$ cat src/rtl/arm_pkg.sv
// rtl/arm_pkg.sv - shared ARM condition-code and flag definitions
package arm_pkg;

  // Flag vector is {N,Z,C,V}
  localparam int FLAGS_W = 4;
  localparam int FLAG_N  = 3;
  localparam int FLAG_Z  = 2;
  localparam int FLAG_C  = 1;
  localparam int FLAG_V  = 0;

  typedef logic [FLAGS_W-1:0] flags_t;

  // Instruction Cond field encodings, bits [31:28]
  typedef enum logic [3:0] {
    EQ = 4'h0,
    NE = 4'h1,
    CS = 4'h2,
    CC = 4'h3,
    MI = 4'h4,
    PL = 4'h5,
    VS = 4'h6,
    VC = 4'h7,
    HI = 4'h8,
    LS = 4'h9,
    GE = 4'hA,
    LT = 4'hB,
    GT = 4'hC,
    LE = 4'hD,
    AL = 4'hE,
    NV = 4'hF
  } cond_e;

endpackage

$ cat src/rtl/cond_check.sv
// rtl/cond_check.sv - evaluates an ARM condition code against stored flags
module cond_check
  import arm_pkg::*;
(
  input  logic [3:0] cond,
  input  flags_t     flags,
  output logic       cond_ex
);

  logic n, z, c, v;

  assign n = flags[FLAG_N];
  assign z = flags[FLAG_Z];
  assign c = flags[FLAG_C];
  assign v = flags[FLAG_V];

  // One arm per condition code; NV is executed unconditionally like AL
  always_comb begin
    cond_ex = 1'b1;
    case (cond_e'(cond))
      EQ: cond_ex = z;
      NE: cond_ex = !z;
      CS: cond_ex = c;
      CC: cond_ex = !c;
      MI: cond_ex = n;
      PL: cond_ex = !n;
      VS: cond_ex = v;
      VC: cond_ex = !v;
      HI: cond_ex = c & !z;
      LS: cond_ex = !c | z;
      GE: cond_ex = (n == v);
      LT: cond_ex = (n != v);
      GT: cond_ex = !z & (n == v);
      LE: cond_ex = z | (n != v);
      AL: cond_ex = 1'b1;
      NV: cond_ex = 1'b1;
      default: cond_ex = 1'b1;
    endcase
  end

endmodule

$ cat src/rtl/cond_logic.sv
// rtl/cond_logic.sv - NZCV flag register and conditional write-strobe gating
module cond_logic #(
  parameter int FLAGS_W = arm_pkg::FLAGS_W
) (
  input  logic               clk,
  input  logic               reset_n,
  input  logic [3:0]         Cond,
  input  logic [FLAGS_W-1:0] ALUFlags,
  input  logic [1:0]         FlagW,
  input  logic               PCS,
  input  logic               RegW,
  input  logic               MemW,
  input  logic               NoWrite,
  input  logic               Stall,
  output logic               PCSrc,
  output logic               RegWrite,
  output logic               MemWrite,
  output logic               CondEx,
  output logic [FLAGS_W-1:0] Flags
);

  import arm_pkg::*;

  flags_t flags_q;
  logic   ok;

  // Condition is judged only on registered flags, so flags written by one
  // instruction affect the next one, never the one producing them.
  cond_check u_cond_check (
    .cond    (Cond),
    .flags   (flags_q),
    .cond_ex (CondEx)
  );

  // NZ and CV halves update independently; a failed or stalled instruction
  // leaves both untouched.
  always_ff @(posedge clk) begin
    if (!reset_n) begin
      flags_q <= '0;
    end else if (!Stall && CondEx) begin
      if (FlagW[1]) flags_q[FLAG_N:FLAG_Z] <= ALUFlags[FLAG_N:FLAG_Z];
      if (FlagW[0]) flags_q[FLAG_C:FLAG_V] <= ALUFlags[FLAG_C:FLAG_V];
    end
  end

  // Write strobes are squashed in reset, on stall and on a failed condition
  always_comb begin
    ok       = reset_n & !Stall & CondEx;
    PCSrc    = PCS & ok;
    RegWrite = RegW & !NoWrite & ok;
    MemWrite = MemW & ok;
  end

  assign Flags = flags_q;

endmodule

$ cat config.mk
export PLATFORM = asap7
export DESIGN_NAME = cond_logic
export DESIGN_NICKNAME = d
export VERILOG_FILES = /design/src/rtl/arm_pkg.sv /design/src/rtl/cond_check.sv /design/src/rtl/cond_logic.sv
export SDC_FILE = /design/constraint.sdc
export NUM_CORES = 1
export LEC_CHECK = 0
export ABC_CLOCK_PERIOD_IN_PS = 646
export BUFFER_PORTS_ARGS = -buffer_cell BUFx2_ASAP7_75t_R
export CAP_MARGIN = 20
export CORE_AREA = 1 1 5.1 5.3
export CORNER = WC
export DETAILED_ROUTE_END_ITERATION = 7
export DIE_AREA = 0 0 6.1 6.3
export PLACE_DENSITY = 0.77
export SLEW_MARGIN = 20
export SYNTH_ARGS = -nofsm -noshare
export SYNTH_HDL_FRONTEND = slang
export SYNTH_HIERARCHICAL = 1
export SYNTH_MINIMUM_KEEP_SIZE = 0
export SYNTH_SLANG_ARGS = --single-unit
$ cat constraint.sdc
# times in ps, capacitances in fF
create_clock -name clk -period 646 [get_ports clk]
set_input_delay 64.6 -clock clk [delete_from_list [all_inputs] [get_ports clk]]
set_output_delay 64.6 -clock clk [all_outputs]
set_load 0.5 [all_outputs]
==> key figures <==
Power and ir drop
  • NetSw: 5.756 µW
  • Logic pwr share: 40.4%
  • Pwr Total: around 20 µW
  • P_leak: 0.09926 µW
  • Clock share of power: approximately 28%
  • Net Sw Frac: between 20 and 30%
  • VDD IR-drop max: ~540 µV
  • Reg power frac: between 30% and 40%
  • Power density over cell area: 2389 mW/mm²
  • Internal power: 14.52 µW

Floorplanning
  • Core area: 16.40 µm²
  • # IOs: 25
  • DIE WIDTH: 6.100 µm
  • Total Die Area: 38.43 µm²
  • Die H: between 6 and 7 µm
  • Number of core rows: 15
  • Initial Util: between 30% and 40%

Setup path
  • Critical path fanouts, max: 6
  • WP data required: around 580 ps
  • Worst setup EP type: primary output
  • Setup crit start kind: flip-flop
  • Crit Path Class: reg -> out
  • Capture point of the worst reg-to-reg path: Flags[3]
  • WP data arrival: 519 ps
  • Reg-to-reg startpoint: Flags[0]
  • R2R setup slack: roughly 150 ps
  • R2r worst-path depth: 9

Drt
  • Via count: roughly 540
  • Final Routed Wirelength: approximately 130 µm
  • Via/cell ratio: ~4.8
  • DRC Markers: 0
  • WL M4: 15 µm
  • M2 wire length: ~40 µm
  • Routed len/inst: approximately 1.2 µm
  • Iter 0 DRT Violations: 12
  • Pre-antenna DRT Iters: 3
  • Routed wl M3: about 65 µm
  • Routed Antenna Nets: 0

Finish
  • Commonest non-fill, non-tap cell in the layout: BUFx2
  • Multi-input gate area: around 3.9 µm²
  • Post-layout util: between 50% and 60%
  • Nets: 100
  • Largest register FFs: 4
  • Synth-to-Final Area Change: 42.68%
  • Fill cells: around 90
  • Ant. Diodes: 0
  • Sequential cell area: ~1.2 µm²
  • Fraction of layout cells with a size suffix above 1: around 52%
  • Most frequent cells in the layout: BUFx2, INVx1, AO21x1, AND2x2
  • Post-route cell area: 8.529 µm²

Placed design
  • Dpl hpwl: about 110 µm
  • RePlAce Congestion: approximately 0.47
  • PortBufs: 24
  • Dpl cell area: around 8.3 µm²

Timing
  • Endpoints failing setup: 0
  • Fmax: roughly 1700 MHz
  • Final critical-path share of the clock period: 90.29%
  • Max-slew violation count: 0
  • Worst-Margin Slew: roughly 86 ps
  • Final min period: between 500 and 600 ps
  • Worst hold slack: 74.63 ps
  • Worst Skew: around 2.4 ps
  • Final Hold Fails: 0
  • Setup TNS: 0 ps
  • Rel. slew slack: between 70% and 80%
  • RSZ-0062 raised after global routing: false

GRT
  • First-pass GRT wire length: 220 µm
  • Largest net degree at the start of global routing: 8
  • Number of global-route vias before repair: ~570
  • GRT Residual Overflow: 0
  • Total GRT Usage: approximately 4.6%

Clock tree
  • CTS Sinks: 4
  • CTS tree: built
  • Cts bufs inserted: 3
  • H-tree depth: 1
  • CTS resizes: 0
  • Clk root buf: BUFx2
  • Skew-Pair Late Insertion Delay: 49 ps
  • Post-CTS Hold Fix Bufs: 0
  • Buffer count from post-CTS setup fixing: 0
  • Worst-path clk slew: between 10 and 15 ps
  • Clock Path Buffers: 2

Yosys
  • Synthesized net count: 73
  • Post-Syn Instances: 56
  • Avg Cell Area, Syn: between 0.1 and 0.15 µm²
  • Post-synthesis cell type count: 17
  • #FFs+latches synth: 4
  • Seq/Total Area, Yosys: 19.51%
  • Ys Warns: 33
  • Mapped cell area: between 5 and 6 µm²

Outcome
  • Outcome: finished clean

Worst hold path
  • Min-delay worst type: in -> reg
  • Hold Path End: Flags[1]
  • Hold path startpoint: ALUFlags[1]
  • Hold Crit Depth: 3

Run
  • Max-Cap Viols: 0
## final cells by class
class | count | share of cell area (%)
flip-flops and latches | 4 | 13.68
multi-input cells | 36 | 45.64
repair buffers | 24 | 20.51
clock buffers | 3 | 2.564
well taps | 30 | 10.26
inverters | 14 | 7.350
## cell usage after synthesis
| cell type | n | area, µm² |
|---|---|---|
| NAND3x1 | 1 | 0.1604 |
| INVx1 | 13 | 0.5686 |
| AO21x1 | 7 | 0.6124 |
| AND3x1 | 3 | 0.2624 |
| DFFHQNx1 | 4 | 1.166 |
| INVx2 | 1 | 0.05832 |
| AOI22x1 | 1 | 0.1458 |
| XNOR2x2 | 4 | 0.6415 |
| BUFx6f | 2 | 0.2916 |
| XNOR2x1 | 1 | 0.1750 |
| OA211x2 | 4 | 0.4666 |
| AND5x1 | 2 | 0.2333 |
| OR3x1 | 2 | 0.1750 |
| OR4x1 | 3 | 0.3062 |
| AND4x1 | 1 | 0.1021 |
| AND2x2 | 6 | 0.5249 |
| NAND2x1 | 1 | 0.08748 |
## worst max-delay path, cell delays in order (launching register included)
cell and delay (ps):
DFFHQNx1 72, INVx1 28, XNOR2x1 41, OA211x2 62
OR4x1 58, AO21x1 38, NAND3x1 45, AND3x1 60
AND3x1 39, BUFx2 26
## power by group through the flow
stage                     registers, µW  logic [µW]  clock network [µW]
after floorplan                    6.58        5.75                   0
after global placement             6.58        8.14                   0
after detailed placement           6.58        8.23                   0
after CTS                          6.45        8.28                5.74
after global routing               6.45        8.73                6.03
final                              6.45        8.24                5.69
## worst max path at each step
stage | start | end
2_1_floorplan | Flags[0] | Flags[2]
3_3_place_gp | Flags[3] | RegWrite
3_5_place_dp | Flags[0] | RegWrite
4_1_cts | Flags[0] | RegWrite
5_1_grt | Flags[0] | RegWrite
6_report | Flags[0] | RegWrite
## through the flow
stage | worst slack (ps) | std cells
detailed placement | 114.7 | 108
CTS | 59.94 | 111
global placement | 119.8 | 108
floorplan | 157.2 | 56
global route | 37.41 | 111
finish | 62.70 | 111
## metal layers
| metal | GRT usage, % | up-vias | share of wire (%) |
|---|---|---|---|
| M3 | 9.357 | 33 | 51 |
| M4 | 2.638 | 12 | 12 |
| M1 | - | 237 | - |
| M5 | 2.720 | 0 | 5.5 |
| M7 | 0 | - | 0 |
| M2 | 7.959 | 255 | 31 |
| M6 | 0 | 0 | 0 |
## logic make-up (layout without fill, tap and decap cells)
family,after synthesis,in the layout,share of synthesized area [%]
AOI/OAI and AO/OA,12,12,20.49
xor gates and xnor gates,5,5,13.66
buffers and inverters,16,41,15.37
DFF,4,4,19.51
and+or+nand+nor,19,19,30.98
No activity file was read; power rests on OpenSTA's default activity.
